**src/rtl/fetch_buffer_if.sv**
```systemverilog
// Fetch buffer bus bundle: imem read channel, decode-side output channel and the
// flush/redirect/stall controls.
//   slave  : the fetch buffer (drives imem_read/imem_address and out_*)
//   master : the environment (imem, execute-stage flush, decode stall)
interface fetch_buffer_if;
  logic        flush;
  logic [15:0] redirect_pc;
  logic        stall;
  logic        imem_read;
  logic [15:0] imem_address;
  logic        imem_resp;
  logic [15:0] imem_rdata;
  logic        out_valid;
  logic [15:0] out_instr;
  logic [15:0] out_pc;

  modport slave (
    input  flush, redirect_pc, stall, imem_resp, imem_rdata,
    output imem_read, imem_address, out_valid, out_instr, out_pc
  );

  modport master (
    output flush, redirect_pc, stall, imem_resp, imem_rdata,
    input  imem_read, imem_address, out_valid, out_instr, out_pc
  );
endinterface

```
**src/rtl/fetch_buffer.sv**
```systemverilog
// LC-3b fetch stage. Issues one instruction read at a time to imem and queues
// {pc, instr} pairs in a DEPTH-entry FIFO feeding decode. A flush squashes the
// FIFO, redirects the fetch PC and marks any read in flight as stale.
// Ports:
//   clk  - clock, all state on rising edge
//   rst  - asynchronous active-high reset
//   bus  - fetch_buffer_if.slave: flush/redirect_pc/stall in, imem read channel,
//          out_valid/out_instr/out_pc head-of-queue to decode
// Configuration:
//   FETCH_BUF_BYPASS_EN - when defined, a response arriving with the FIFO empty is
//   shown on out_* in the same cycle and consumed directly if decode is not stalled.
module fetch_buffer #(
  parameter int unsigned DEPTH    = 4,
  parameter logic [15:0] RESET_PC = 16'h0000
) (
  input logic          clk,
  input logic          rst,
  fetch_buffer_if.slave bus
);

  localparam int unsigned PtrW = (DEPTH > 1) ? $clog2(DEPTH) : 1;
  localparam int unsigned CntW = PtrW + 1;

  typedef enum logic [1:0] {StIdle, StWait, StDrain} state_e;

  state_e          state_q, state_d;
  logic            imem_read_q, imem_read_d;
  logic [15:0]     fetch_pc_q, fetch_pc_d;
  logic [15:0]     req_pc_q, req_pc_d;
  logic [PtrW-1:0] wr_ptr_q, wr_ptr_d;
  logic [PtrW-1:0] rd_ptr_q, rd_ptr_d;
  logic [CntW-1:0] count_q, count_d;
  logic [15:0]     mem_pc_q    [DEPTH];
  logic [15:0]     mem_instr_q [DEPTH];

  logic fifo_empty, fifo_full;
  logic resp_ok, bypass_show, bypass_take, push, pop;

  assign fifo_empty = (count_q == '0);
  assign fifo_full  = (count_q == CntW'(DEPTH));

  // A response is only useful in WAIT without a same-cycle flush.
  assign resp_ok = (state_q == StWait) && bus.imem_resp && !bus.flush;

`ifdef FETCH_BUF_BYPASS_EN
  assign bypass_show = resp_ok && fifo_empty;
  assign bypass_take = bypass_show && !bus.stall;
`else
  assign bypass_show = 1'b0;
  assign bypass_take = 1'b0;
`endif

  assign push = resp_ok && !bypass_take;
  // A pop in a flush cycle is void: the whole queue is squashed anyway.
  assign pop  = !fifo_empty && !bus.stall && !bus.flush;

  always_comb begin
    state_d    = state_q;
    fetch_pc_d = fetch_pc_q;
    req_pc_d   = req_pc_q;
    wr_ptr_d   = wr_ptr_q;
    rd_ptr_d   = rd_ptr_q;
    count_d    = count_q;

    unique case (state_q)
      StIdle: begin
        // Issue gate uses the current count; a same-cycle pop is not credited.
        if (!bus.flush && !fifo_full) begin
          req_pc_d = fetch_pc_q;
          state_d  = StWait;
        end
      end
      StWait: begin
        if (bus.imem_resp) begin
          state_d    = StIdle;
          fetch_pc_d = fetch_pc_q + 16'd2;
        end else if (bus.flush) begin
          state_d = StDrain;
        end
      end
      StDrain: begin
        // The read still in flight belongs to the squashed path.
        if (bus.imem_resp) begin
          state_d = StIdle;
        end
      end
      default: state_d = StIdle;
    endcase

    if (bus.flush) begin
      fetch_pc_d = bus.redirect_pc;
      wr_ptr_d   = '0;
      rd_ptr_d   = '0;
      count_d    = '0;
    end else begin
      if (push) begin
        wr_ptr_d = wr_ptr_q + PtrW'(1);
      end
      if (pop) begin
        rd_ptr_d = rd_ptr_q + PtrW'(1);
      end
      count_d = count_q + CntW'(push) - CntW'(pop);
    end

    imem_read_d = (state_d == StWait) || (state_d == StDrain);
  end

  always_ff @(posedge clk or posedge rst) begin
    if (rst) begin
      state_q     <= StIdle;
      imem_read_q <= 1'b0;
      fetch_pc_q  <= RESET_PC;
      req_pc_q    <= RESET_PC;
      wr_ptr_q    <= '0;
      rd_ptr_q    <= '0;
      count_q     <= '0;
    end else begin
      state_q     <= state_d;
      imem_read_q <= imem_read_d;
      fetch_pc_q  <= fetch_pc_d;
      req_pc_q    <= req_pc_d;
      wr_ptr_q    <= wr_ptr_d;
      rd_ptr_q    <= rd_ptr_d;
      count_q     <= count_d;
    end
  end

  // Storage needs no reset: out_* is forced to zero while the queue is empty.
  always_ff @(posedge clk) begin
    if (push) begin
      mem_pc_q[wr_ptr_q]    <= req_pc_q;
      mem_instr_q[wr_ptr_q] <= bus.imem_rdata;
    end
  end

  always_comb begin
    bus.out_valid = 1'b0;
    bus.out_pc    = 16'h0000;
    bus.out_instr = 16'h0000;
    if (!fifo_empty) begin
      bus.out_valid = 1'b1;
      bus.out_pc    = mem_pc_q[rd_ptr_q];
      bus.out_instr = mem_instr_q[rd_ptr_q];
    end else if (bypass_show) begin
      bus.out_valid = 1'b1;
      bus.out_pc    = req_pc_q;
      bus.out_instr = bus.imem_rdata;
    end
  end

  assign bus.imem_read    = imem_read_q;
  assign bus.imem_address = req_pc_q;

endmodule

```
**src/flat_wrapper.sv**
```systemverilog
// flat-port wrapper written by rule: the top's interface ports become plain ports
module fetch_buffer_flat 
#(
  parameter int unsigned DEPTH    = 4,
  parameter logic [15:0] RESET_PC = 16'h0000
)
  (clk, rst, bus_flush, bus_redirect_pc, bus_stall, bus_imem_resp, bus_imem_rdata, bus_imem_read, bus_imem_address, bus_out_valid, bus_out_instr, bus_out_pc);
  fetch_buffer_if bus_i ();
  input logic clk;
  input logic rst;
  input wire logic [$bits(bus_i.flush)-1:0] bus_flush;
  input wire logic [$bits(bus_i.redirect_pc)-1:0] bus_redirect_pc;
  input wire logic [$bits(bus_i.stall)-1:0] bus_stall;
  input wire logic [$bits(bus_i.imem_resp)-1:0] bus_imem_resp;
  input wire logic [$bits(bus_i.imem_rdata)-1:0] bus_imem_rdata;
  output wire logic [$bits(bus_i.imem_read)-1:0] bus_imem_read;
  output wire logic [$bits(bus_i.imem_address)-1:0] bus_imem_address;
  output wire logic [$bits(bus_i.out_valid)-1:0] bus_out_valid;
  output wire logic [$bits(bus_i.out_instr)-1:0] bus_out_instr;
  output wire logic [$bits(bus_i.out_pc)-1:0] bus_out_pc;
  assign bus_i.flush = bus_flush;
  assign bus_i.redirect_pc = bus_redirect_pc;
  assign bus_i.stall = bus_stall;
  assign bus_i.imem_resp = bus_imem_resp;
  assign bus_i.imem_rdata = bus_imem_rdata;
  assign bus_imem_read = bus_i.imem_read;
  assign bus_imem_address = bus_i.imem_address;
  assign bus_out_valid = bus_i.out_valid;
  assign bus_out_instr = bus_i.out_instr;
  assign bus_out_pc = bus_i.out_pc;
  fetch_buffer #(.DEPTH(DEPTH), .RESET_PC(RESET_PC)) u_core (.clk(clk), .rst(rst), .bus(bus_i));
endmodule
```
**config.mk**
```make
export PLATFORM = ihp-sg13g2
export DESIGN_NAME = fetch_buffer_flat
export DESIGN_NICKNAME = d
export VERILOG_FILES = /design/src/rtl/fetch_buffer_if.sv /design/src/rtl/fetch_buffer.sv /design/src/flat_wrapper.sv
export SDC_FILE = /design/constraint.sdc
export NUM_CORES = 1
export LEC_CHECK = 0
export ABC_AREA = 0
export CAP_MARGIN = 30
export CORE_ASPECT_RATIO = 0.7
export CORE_MARGIN = 24
export CORE_UTILIZATION = 55
export DETAILED_ROUTE_END_ITERATION = 16
export DONT_BUFFER_PORTS = 1
export PLACE_DENSITY_LB_ADDON = 0.08
export SLEW_MARGIN = 25
export SYNTH_ARGS = -nofsm -noshare
export SYNTH_HDL_FRONTEND = slang
export SYNTH_SLANG_ARGS = --single-unit
```
**constraint.sdc**
```tcl
create_clock -name clk -period 1.9 [get_ports clk]
set_input_delay 0.57 -clock clk [delete_from_list [all_inputs] [get_ports clk]]
set_output_delay 0.57 -clock clk [all_outputs]
set_load 0.05 [all_outputs]
```
==> flow_metrics.env, run 1 <==
export IMPL_num_vias=4711
export IMPL_finalHoldViolCount=0
export IMPL_portBuffers=0
export IMPL_worst_pin_slew_ps=373
export IMPL_path_class="flop to output pin"
export IMPL_clockBufferDepth=3
export IMPL_hold_path_class="primary input to flop"
export IMPL_ctsHoldBuffers=0
export IMPL_dp_hpwl_mm=18.2
export IMPL_rows=35
export IMPL_die_w_um=241
export IMPL_synth_area_per_cell_um2=25.7
export IMPL_grt_overflow_total=0
export IMPL_rsz0062_at_grt="yes"
export IMPL_grt_pass1_vias=5255
export IMPL_initial_core_util_pct=56.2
export IMPL_totalWireLength_mm=24.7
export IMPL_cts_buffers=49
export IMPL_start_kind="flop"
export IMPL_r2r_start="u_core.state_q[0]$_DFF_PP0_"
export IMPL_fin_crit_sh_pct=96.8
export IMPL_clock_sinks=170
export IMPL_ios=87
export IMPL_final_cell_mix="dfrbpq_1, mux2_1, tiehi"
export IMPL_pre_cts_ws_ps=248
export IMPL_dpl_cell_area_um2=16000
export IMPL_cpMostUsedCell="buf_8"
export IMPL_ys_seq_elements=170
export IMPL_track_usage_pct=7.56
export IMPL_ys_types=30
export IMPL_h_tree_depth=5
export IMPL_powerDensity_nw_per_um2=660
export IMPL_crit_required_ps=1330
export IMPL_wl_metal2_mm=13.7
export IMPL_synthToLayoutAreaGrowth_pct=23.0
export IMPL_drive_gt1_share_pct=15.2
export IMPL_tapCellCount=0
export IMPL_cts_tree="built"
export IMPL_root_buffer="buf_8"
export IMPL_crit_slowest_cell="dfrbpq_2"
export IMPL_fin_skew_ps=7.03
export IMPL_path_max_fanout=8
export IMPL_cp_arrival_ps=1270
export IMPL_first_iter_violations=173
export IMPL_layout_commonest_cell="dfrbpq_1"
export IMPL_maxCapViolCount=0
export IMPL_worstSetupEndpointType="output pin"
export IMPL_antenna_cells=0
export IMPL_gp_congestion=0.491
export IMPL_fin_hold_ws_ps=270
export IMPL_wl_metal3_mm=10.8
export IMPL_slew_limit_headroom_pct=85.1
export IMPL_grt_pass1_wl_mm=38.4
export IMPL_drv_fanout=1
export IMPL_grt_max_degree=52
export IMPL_routed_via_density=5.98
export IMPL_synth_cells=557
export IMPL_setup_violations_final=0
export IMPL_worstSetupStartpoint="u_core.rd_ptr_q[0]$_DFFE_PP0P_"
export IMPL_core_area_um2=25500
export IMPL_p_leak_nw=642
export IMPL_wl_per_cell_um=31.3
export IMPL_reg2reg_slack_ps=620
export IMPL_peakVddDrop_uv=9350
export IMPL_drtPass1Iterations=4
export IMPL_drtAntennaViolNets=0
export IMPL_clk_latency_ps=370
export IMPL_path_cells="buf_8 -> buf_8 -> mux4_1 -> nor2b_1 -> buf_8"
export IMPL_setup_ws_ps=61.6
export IMPL_max_freq_mhz=544
export IMPL_finalInstanceArea_um2=17600
export IMPL_max_stage_delay_ps=210
export IMPL_drc_errors=0
export IMPL_yosysWarnings=1
export IMPL_path_clk_slew_ps=30
export IMPL_worstHoldStart="bus_flush"
export IMPL_netlist_area_um2=14300
export IMPL_yosysSeqAreaShare_pct=58.2
export IMPL_antenna_found_initial=0
export IMPL_failed_checks="fanout limit"
export IMPL_dieArea_um2=44100
export IMPL_dr_wl_metal4_um=179
export IMPL_finalCriticalPeriod_ps=1840
export IMPL_run_status="finished with violations"
export IMPL_die_y_um=183
export IMPL_finalNetCount=817
export IMPL_drv_slew=0
-- sequential cells by signal, summed over array words and instances (netlist names) --
signal                   flops
u_core.bus.imem_read         1
u_core.mem_pc_q             64
u_core.bus.imem_address     16
u_core.rd_ptr_q              2
u_core.wr_ptr_q              2
u_core.state_q               2
u_core.fetch_pc_q           16
u_core.count_q               3
u_core.mem_instr_q          64
-- critical path, delay by kind of cell, from the launching register on --
family                 cells  cell delay (ps)
multiplexers               1              210
flip-flops                 1              210
AND/OR/NAND/NOR            1              140
buffers and inverters      3              330
-- area by class of cell --
cell class                      count  area [um2]
Clock buffer                       49        1500
Clock inverter                     10        54.4
Fill cell                        1057        7860
Inverter                           10        56.2
Multi-Input combinational cell    333        5440
Sequential cell                   170        8340
Tie cell                          128         929
Timing Repair Buffer               88        1290
-- path summary, 6_finish.rpt --
kind | end | depth (start not counted)
min reg2reg | u_core.mem_instr_q[3][6]$_DFFE_PP_ | 1
max reg2reg | u_core.mem_instr_q[0][3]$_DFFE_PP_ | 6
min in group asynchronous | u_core.fetch_pc_q[14]$_DFFE_PP0P_ | 1
max in group asynchronous | u_core.wr_ptr_q[0]$_DFFE_PP0P_ | 3
max | bus_out_instr[13] | 5
min | u_core.count_q[1]$_DFF_PP0_ | 1
-- cell families (layout without fill, tap and decap cells) --
family / count (synthesis) / in the layout / synth area share, %
XOR/XNOR: 14 / 14 / 1.42
multiplexers: 179 / 179 / 27.1
buffers and inverters: 53 / 157 / 3.85
AO/OA/AOI/OAI: 24 / 24 / 1.58
AND/OR/NAND/NOR: 116 / 116 / 7.77
other: 1 / 128 / 0.0507
flip-flops: 170 / 170 / 58.2
-- synth_stat cells --
cell | number | area share [%]
dfrbpq_1 | 170 | 58
mux2_1 | 147 | 19
nor2b_1 | 40 | 2.5
mux4_1 | 32 | 8.5
buf_1 | 24 | 1.2
nand2_1 | 19 | 0.96
o21ai_1 | 16 | 1.0
nor2_1 | 12 | 0.61
xnor2_1 | 11 | 1.1
buf_8 | 10 | 1.6
inv_1 | 10 | 0.38
buf_2 | 8 | 0.51
nand3_1 | 8 | 0.51
nor3_1 | 6 | 0.38
nand4_1 | 5 | 0.38
nor4_1 | 5 | 0.38
a21oi_1 | 4 | 0.25
and2_1 | 4 | 0.25
nor4_2 | 4 | 0.61
or4_1 | 4 | 0.41
a22oi_1 | 3 | 0.23
or3_1 | 3 | 0.27
xor2_1 | 3 | 0.30
and4_1 | 2 | 0.20
nand2b_1 | 2 | 0.13
a21o_1 | 1 | 0.089
buf_4 | 1 | 0.10
nand3b_1 | 1 | 0.089
or2_1 | 1 | 0.063
tiehi | 1 | 0.051
-- stage by stage --
| step | setup TNS [ps] | total power, mW | std cells | util, % |
|---|---|---|---|---|
| 2_1_floorplan | 0 | 7.48 | 684 | - |
| 3_3_place_gp | 0 | 7.90 | 726 | 62.7 |
| 3_5_place_dp | 0 | 7.95 | 726 | 62.7 |
| 4_1_cts | 0 | 11.7 | 785 | 69.0 |
| 5_1_grt | -47.3 | 12.0 | 788 | 69.1 |
| 6_report | 0 | 11.6 | 788 | 69.1 |
-- report_power, final --
| part | internal (mW) | switching (mW) | total, mW |
|---|---|---|---|
| Sequential | 5.89 | 0.571 | 6.46 |
| Combinational | 0.968 | 0.491 | 1.46 |
| Clock | 2.51 | 1.17 | 3.69 |
| Total | 9.37 | 2.24 | 11.6 |
-- repair_timing --
item / CTS / global route
setup endpoints to repair: 32 / 21
setup buffers: 0 / 3
resized for setup: 16 / 4
-- layer usage --
| layer | GRT usage [%] | part of all wire, % | up-vias |
|---|---|---|---|
| Metal4 | 0 | 0.72 | 0 |
| Metal3 | 12.1 | 44 | 41 |
| Metal2 | 18.9 | 56 | 2166 |
| Metal1 | - | - | 2504 |
| Metal5 | 0 | 0 | - |
No activity file was read; power rests on OpenSTA's default activity.
==> run 2, diff against run 1 <==
--- a/config.mk
+++ b/config.mk
@@ -10,6 +10,7 @@
 export CORE_ASPECT_RATIO = 0.7
 export CORE_MARGIN = 24
 export CORE_UTILIZATION = 55
+export CTS_BUF_LIST = sg13g2_buf_2 sg13g2_buf_4 sg13g2_buf_8
 export DETAILED_ROUTE_END_ITERATION = 16
 export DONT_BUFFER_PORTS = 1
 export PLACE_DENSITY_LB_ADDON = 0.08
==> run 2 against run 1 <==
Against the previous run:
- sequential power barely moved
- maximum frequency increased by 1.6%
- highest routed layer is now Metal5
- design area decreased by 2.2%
- the run still ends with fanout limit unresolved
- critical path depth decreased by 1
==> flow_metrics.env, run 2 (synthesis results as in run 1) <==
export IMPL_tapCellCount=0
export IMPL_antenna_found_initial=0
export IMPL_routed_via_density=5.95
export IMPL_grt_overflow_total=0
export IMPL_initial_core_util_pct=56.2
export IMPL_path_clk_slew_ps=30
export IMPL_layout_commonest_cell="dfrbpq_1"
export IMPL_reg2reg_slack_ps=620
export IMPL_h_tree_depth=5
export IMPL_peakVddDrop_uv=9380
export IMPL_drtPass1Iterations=4
export IMPL_antenna_cells=0
export IMPL_synthToLayoutAreaGrowth_pct=20.2
export IMPL_dieArea_um2=44100
export IMPL_rsz0062_at_grt="no"
export IMPL_slew_limit_headroom_pct=85.0
export IMPL_num_vias=4682
export IMPL_drv_fanout=1
export IMPL_critical_path_endpoint="bus_out_pc[14]"
export IMPL_n_fill_cell=1094
export IMPL_grt_pass1_vias=5220
export IMPL_finalCriticalPeriod_ps=1810
export IMPL_failed_checks="fanout limit"
export IMPL_drive_gt1_share_pct=14.6
export IMPL_grt_pass1_wl_mm=37.8
export IMPL_maxCapViolCount=0
export IMPL_cts_buffers=49
export IMPL_ctsHoldBuffers=0
export IMPL_dp_hpwl_mm=18.2
export IMPL_finalNetCount=816
export IMPL_first_iter_violations=180
export IMPL_wl_per_cell_um=30.7
export IMPL_r2r_end="u_core.mem_instr_q[0][3]$_DFFE_PP_"
export IMPL_max_freq_mhz=553
export IMPL_track_usage_pct=7.41
export IMPL_worst_pin_slew_ps=376
export IMPL_cp_arrival_ps=1240
export IMPL_die_w_um=241
export IMPL_clockBufferDepth=3
export IMPL_p_leak_nw=652
export IMPL_crit_required_ps=1330
export IMPL_finalHoldViolCount=0
export IMPL_p_int_mw=8.76
export IMPL_clock_sinks=170
export IMPL_pwr_share_seq_pct=59.4
export IMPL_root_buffer="buf_8"
export IMPL_r2r_start="u_core.state_q[0]$_DFF_PP0_"
export IMPL_power_frac_comb_pct=13.4
export IMPL_pwr_share_clk_pct=27.2
export IMPL_powerDensity_nw_per_um2=632
export IMPL_grt_max_degree=52
export IMPL_ios=87
export IMPL_drv_slew=0
export IMPL_drc_errors=0
export IMPL_hold_path_class="flop to flop"
export IMPL_setup_violations_final=0
export IMPL_cts_tree="built"
export IMPL_die_y_um=183
export IMPL_path_class="flop to output pin"
export IMPL_final_cell_mix="dfrbpq_1, mux2_1, tiehi"
export IMPL_core_area_um2=25500
export IMPL_totalWireLength_mm=24.1
export IMPL_rows=35
export IMPL_worstSetupStartpoint="u_core.rd_ptr_q[0]$_DFFE_PP0P_"
export IMPL_switching_share_pct=19.5
export IMPL_path_max_fanout=7
export IMPL_worstSetupEndpointType="output pin"
export IMPL_ff2ff_path_depth=6
export IMPL_p_sw_mw=2.12
export IMPL_gp_congestion=0.491
export IMPL_fin_hold_ws_ps=316
export IMPL_run_status="finished with violations"
export IMPL_clk_latency_ps=300
export IMPL_start_kind="flop"
export IMPL_drtAntennaViolNets=0
export IMPL_portBuffers=0
export IMPL_fin_crit_sh_pct=95.2
export IMPL_fin_skew_ps=7.01
export IMPL_top_regs="u_core.mem_instr_q: 64 flops, u_core.mem_pc_q: 64 flops"
export IMPL_utilization_pct=67.6
export IMPL_setup_tns_ps=0
run 2: cell count changes in the layout (fill, tap and decap cells not counted), sizes merged:
cell / before / now
buf: 137 / 136
run 2: worst min path at each step:
stage / from / to / slack, ps / depth (start not counted)
6_report: u_core.mem_pc_q[3][10]$_DFFE_PP_ / u_core.mem_pc_q[3][10]$_DFFE_PP_ / 320 / 1
5_1_grt: bus_imem_resp / u_core.state_q[1]$_DFF_PP0_ / 320 / 1
4_1_cts: u_core.mem_pc_q[0][11]$_DFFE_PP_ / u_core.mem_pc_q[0][11]$_DFFE_PP_ / 320 / 1
3_5_place_dp: u_core.mem_pc_q[0][11]$_DFFE_PP_ / u_core.mem_pc_q[0][11]$_DFFE_PP_ / 310 / 1
3_3_place_gp: u_core.mem_instr_q[1][7]$_DFFE_PP_ / u_core.mem_instr_q[1][7]$_DFFE_PP_ / 310 / 1
2_1_floorplan: u_core.mem_instr_q[1][0]$_DFFE_PP_ / u_core.mem_instr_q[1][0]$_DFFE_PP_ / 300 / 1
run 2: area by class of cell:
cell class,instances,area [um2],share of cell area (%)
multi-input combinational,333,5430,31.5
clock inverter,10,54.4,0.316
tie,128,929,5.40
clock buffer,49,1160,6.72
timing repair buffer,87,1260,7.30
sequential,170,8330,48.4
inverter,10,54.4,0.316
run 2: repair_timing:
item / 4_1_cts / 5_1_grt
setup buffers: 0 / 2
endpoints found under the setup margin: 16 / 23
gates resized for setup: 4 / 7
run 2: worst max-delay path, stage by stage (launching register included):
cell	delay, ps
dfrbpq_2	240
buf_2	200
mux4_1	210
nor2b_1	160
buf_8	130
run 2: per-stage QoR:
stage,instance area [um2],setup slack (ps),instances,power [mW]
after floorplan,15200,187,684,7.48
after detailed placement,16000,248,726,7.95
after CTS,17200,4.38,785,10.9
final,17200,90.3,787,10.9
after global placement,16000,284,726,7.90
after global routing,17200,4.37,787,11.3
run 2: layer usage:
metal   vias up  GRT usage (%)  wire length (um)
Metal1     2499              -                 -
Metal2     2140           18.2             13200
Metal3       41           12.0             10700
Metal4        2         0.0595               254
Metal5        -              0                 1
run 2: power groups by stage:
stage,Sequential [mW],Combinational (mW),Clock [mW]
global placement,6.49,1.42,0
floorplan,6.32,1.17,0
detailed placement,6.51,1.44,0
global route,6.54,1.56,3.15
finish,6.46,1.45,2.96
CTS,6.47,1.46,2.99
==> run 3, diff against run 2 <==
--- a/config.mk
+++ b/config.mk
@@ -9,7 +9,7 @@
 export CAP_MARGIN = 30
 export CORE_ASPECT_RATIO = 0.7
 export CORE_MARGIN = 24
-export CORE_UTILIZATION = 55
+export CORE_UTILIZATION = 60
 export CTS_BUF_LIST = sg13g2_buf_2 sg13g2_buf_4 sg13g2_buf_8
 export DETAILED_ROUTE_END_ITERATION = 16
 export DONT_BUFFER_PORTS = 1
==> run 3 against run 2 <==
Against the previous run:
- the flow still finishes with violations (fanout limit)
- die area fell by 6.4%
- critical path type unchanged
- clock-buffer cell count did not move
- global-route usage rose by 0.77 points
- register-to-register slack got worse by 30 ps
==> flow_metrics.env, run 3 (synthesis results as in run 1) <==
export IMPL_grt_pass1_vias=5285
export IMPL_h_tree_depth=5
export IMPL_slew_limit_headroom_pct=85.0
export IMPL_clk_latency_ps=300
export IMPL_cts_setup_buffers=0
export IMPL_placed_cells=727
export IMPL_rsz0062_at_grt="no"
export IMPL_regArea_um2=8330
export IMPL_multi_input_area_um2=5440
export IMPL_failed_checks="fanout limit"
export IMPL_n_fill_cell=860
export IMPL_drv_slew=0
export IMPL_ios=87
export IMPL_max_stage_delay_ps=230
export IMPL_root_buffer="buf_8"
export IMPL_grt_pass1_wl_mm=38.8
export IMPL_worstSetupEndpointType="output pin"
export IMPL_dpl_cell_area_um2=15800
export IMPL_dieArea_um2=41200
export IMPL_drtPass1Iterations=4
export IMPL_num_vias=4782
export IMPL_maxCapViolCount=0
export IMPL_grt_max_degree=52
export IMPL_rows=33
export IMPL_wl_metal2_mm=14.0
export IMPL_start_kind="flop"
export IMPL_die_y_um=177
export IMPL_layout_commonest_cell="dfrbpq_1"
export IMPL_gp_congestion=0.489
export IMPL_cp_arrival_ps=1250
export IMPL_wl_per_cell_um=31.8
export IMPL_track_usage_pct=8.18
export IMPL_run_status="finished with violations"
export IMPL_path_cells="buf_8 -> buf_4 -> mux4_1 -> nor2b_1 -> buf_2"
export IMPL_antenna_found_initial=0
export IMPL_dp_hpwl_mm=18.8
export IMPL_finalInstanceArea_um2=17100
export IMPL_crit_buf_inv=3
export IMPL_setup_violations_final=0
export IMPL_peakVddDrop_uv=5660
export IMPL_drc_errors=0
export IMPL_totalWireLength_mm=25.0
export IMPL_clockBufferDepth=3
export IMPL_utilization_pct=74.3
export IMPL_final_cell_mix="dfrbpq_1, mux2_1, tiehi"
export IMPL_fin_crit_sh_pct=96.0
export IMPL_cts_buffers=49
export IMPL_reg2reg_slack_ps=590
export IMPL_path_class="flop to output pin"
export IMPL_tapCellCount=0
export IMPL_routed_via_density=6.08
export IMPL_setup_tns_ps=0
export IMPL_first_iter_violations=194
export IMPL_powerDensity_nw_per_um2=636
export IMPL_crit_required_ps=1330
export IMPL_finalPower_mw=10.9
export IMPL_max_freq_mhz=548
export IMPL_drv_fanout=1
export IMPL_die_w_um=233
export IMPL_fin_hold_ws_ps=316
export IMPL_finalHoldViolCount=0
export IMPL_hold_path_class="flop to flop"
export IMPL_drive_gt1_share_pct=14.0
export IMPL_grt_overflow_total=0
export IMPL_antenna_cells=0
export IMPL_top_layer="Metal4"
export IMPL_cp_top_family="buffers and inverters"
export IMPL_top_regs="u_core.mem_instr_q: 64 flops, u_core.mem_pc_q: 64 flops"
export IMPL_path_clk_slew_ps=30
export IMPL_worst_pin_slew_ps=377
export IMPL_crit_slowest_cell="dfrbpq_2"
export IMPL_setup_ws_ps=75.5
export IMPL_synthToLayoutAreaGrowth_pct=19.3
export IMPL_p_leak_nw=506
export IMPL_fin_skew_ps=5.33
export IMPL_final_cell_count_no_fill=786
export IMPL_portBuffers=0
export IMPL_finalCriticalPeriod_ps=1820
export IMPL_cts_tree="built"
export IMPL_finalNetCount=815
export IMPL_path_max_fanout=8
export IMPL_wl_metal3_mm=10.7
export IMPL_dr_wl_metal4_um=292
export IMPL_core_area_um2=23000
export IMPL_pre_cts_ws_ps=215
export IMPL_initial_core_util_pct=62.3
export IMPL_clock_sinks=170
export IMPL_drtAntennaViolNets=0
## run 3: area by class of cell
type / instances / share of cell area (%)
sequential: 170 / 48.8
multi-input combinational: 333 / 31.8
clock buffer: 49 / 6.77
timing repair buffer: 86 / 6.55
tie: 128 / 5.44
clock inverter: 10 / 0.319
inverter: 10 / 0.319
## run 3: report_power, final
group	internal (mW)	switching (mW)	total, mW
sequential	5.89	0.573	6.47
clock	1.90	1.06	2.97
combinational	0.944	0.493	1.44
## run 3: final timing paths
path,endpoint,cells past startpoint,from
setup reg to reg,u_core.mem_pc_q[0][1]$_DFFE_PP_,6,u_core.state_q[1]$_DFF_PP0_
hold reg to reg,u_core.mem_instr_q[0][14]$_DFFE_PP_,1,u_core.mem_instr_q[0][14]$_DFFE_PP_
max in group asynchronous,u_core.rd_ptr_q[1]$_DFFE_PP0P_,2,rst
setup / recovery,bus_out_pc[4],5,u_core.rd_ptr_q[0]$_DFFE_PP0P_
hold / removal,u_core.mem_instr_q[0][14]$_DFFE_PP_,1,u_core.mem_instr_q[0][14]$_DFFE_PP_
min in group asynchronous,u_core.fetch_pc_q[7]$_DFFE_PP0P_,1,rst
## run 3: metal layers
layer / up-vias / global-route usage, %
Metal1: 2495 / -
Metal3: 55 / 12.6
Metal5: - / 0
Metal4: 0 / 0.118
Metal2: 2232 / 21.0
## run 3: worst register-to-register path: stages (launching register included)
cell	delay [ps]
dfrbpq_1	190
nand3b_1	120
buf_1	150
nor4_2	210
buf_2	170
buf_2	170
mux2_1	190
## run 3: repair_timing
item / 4_1_cts / 5_1_grt
hold endpoints to repair: 0 / 0
setup endpoints to repair: 20 / 17
hold buffers: 0 / 0
pin swaps: 0 / 0
gates resized for setup: 7 / 5
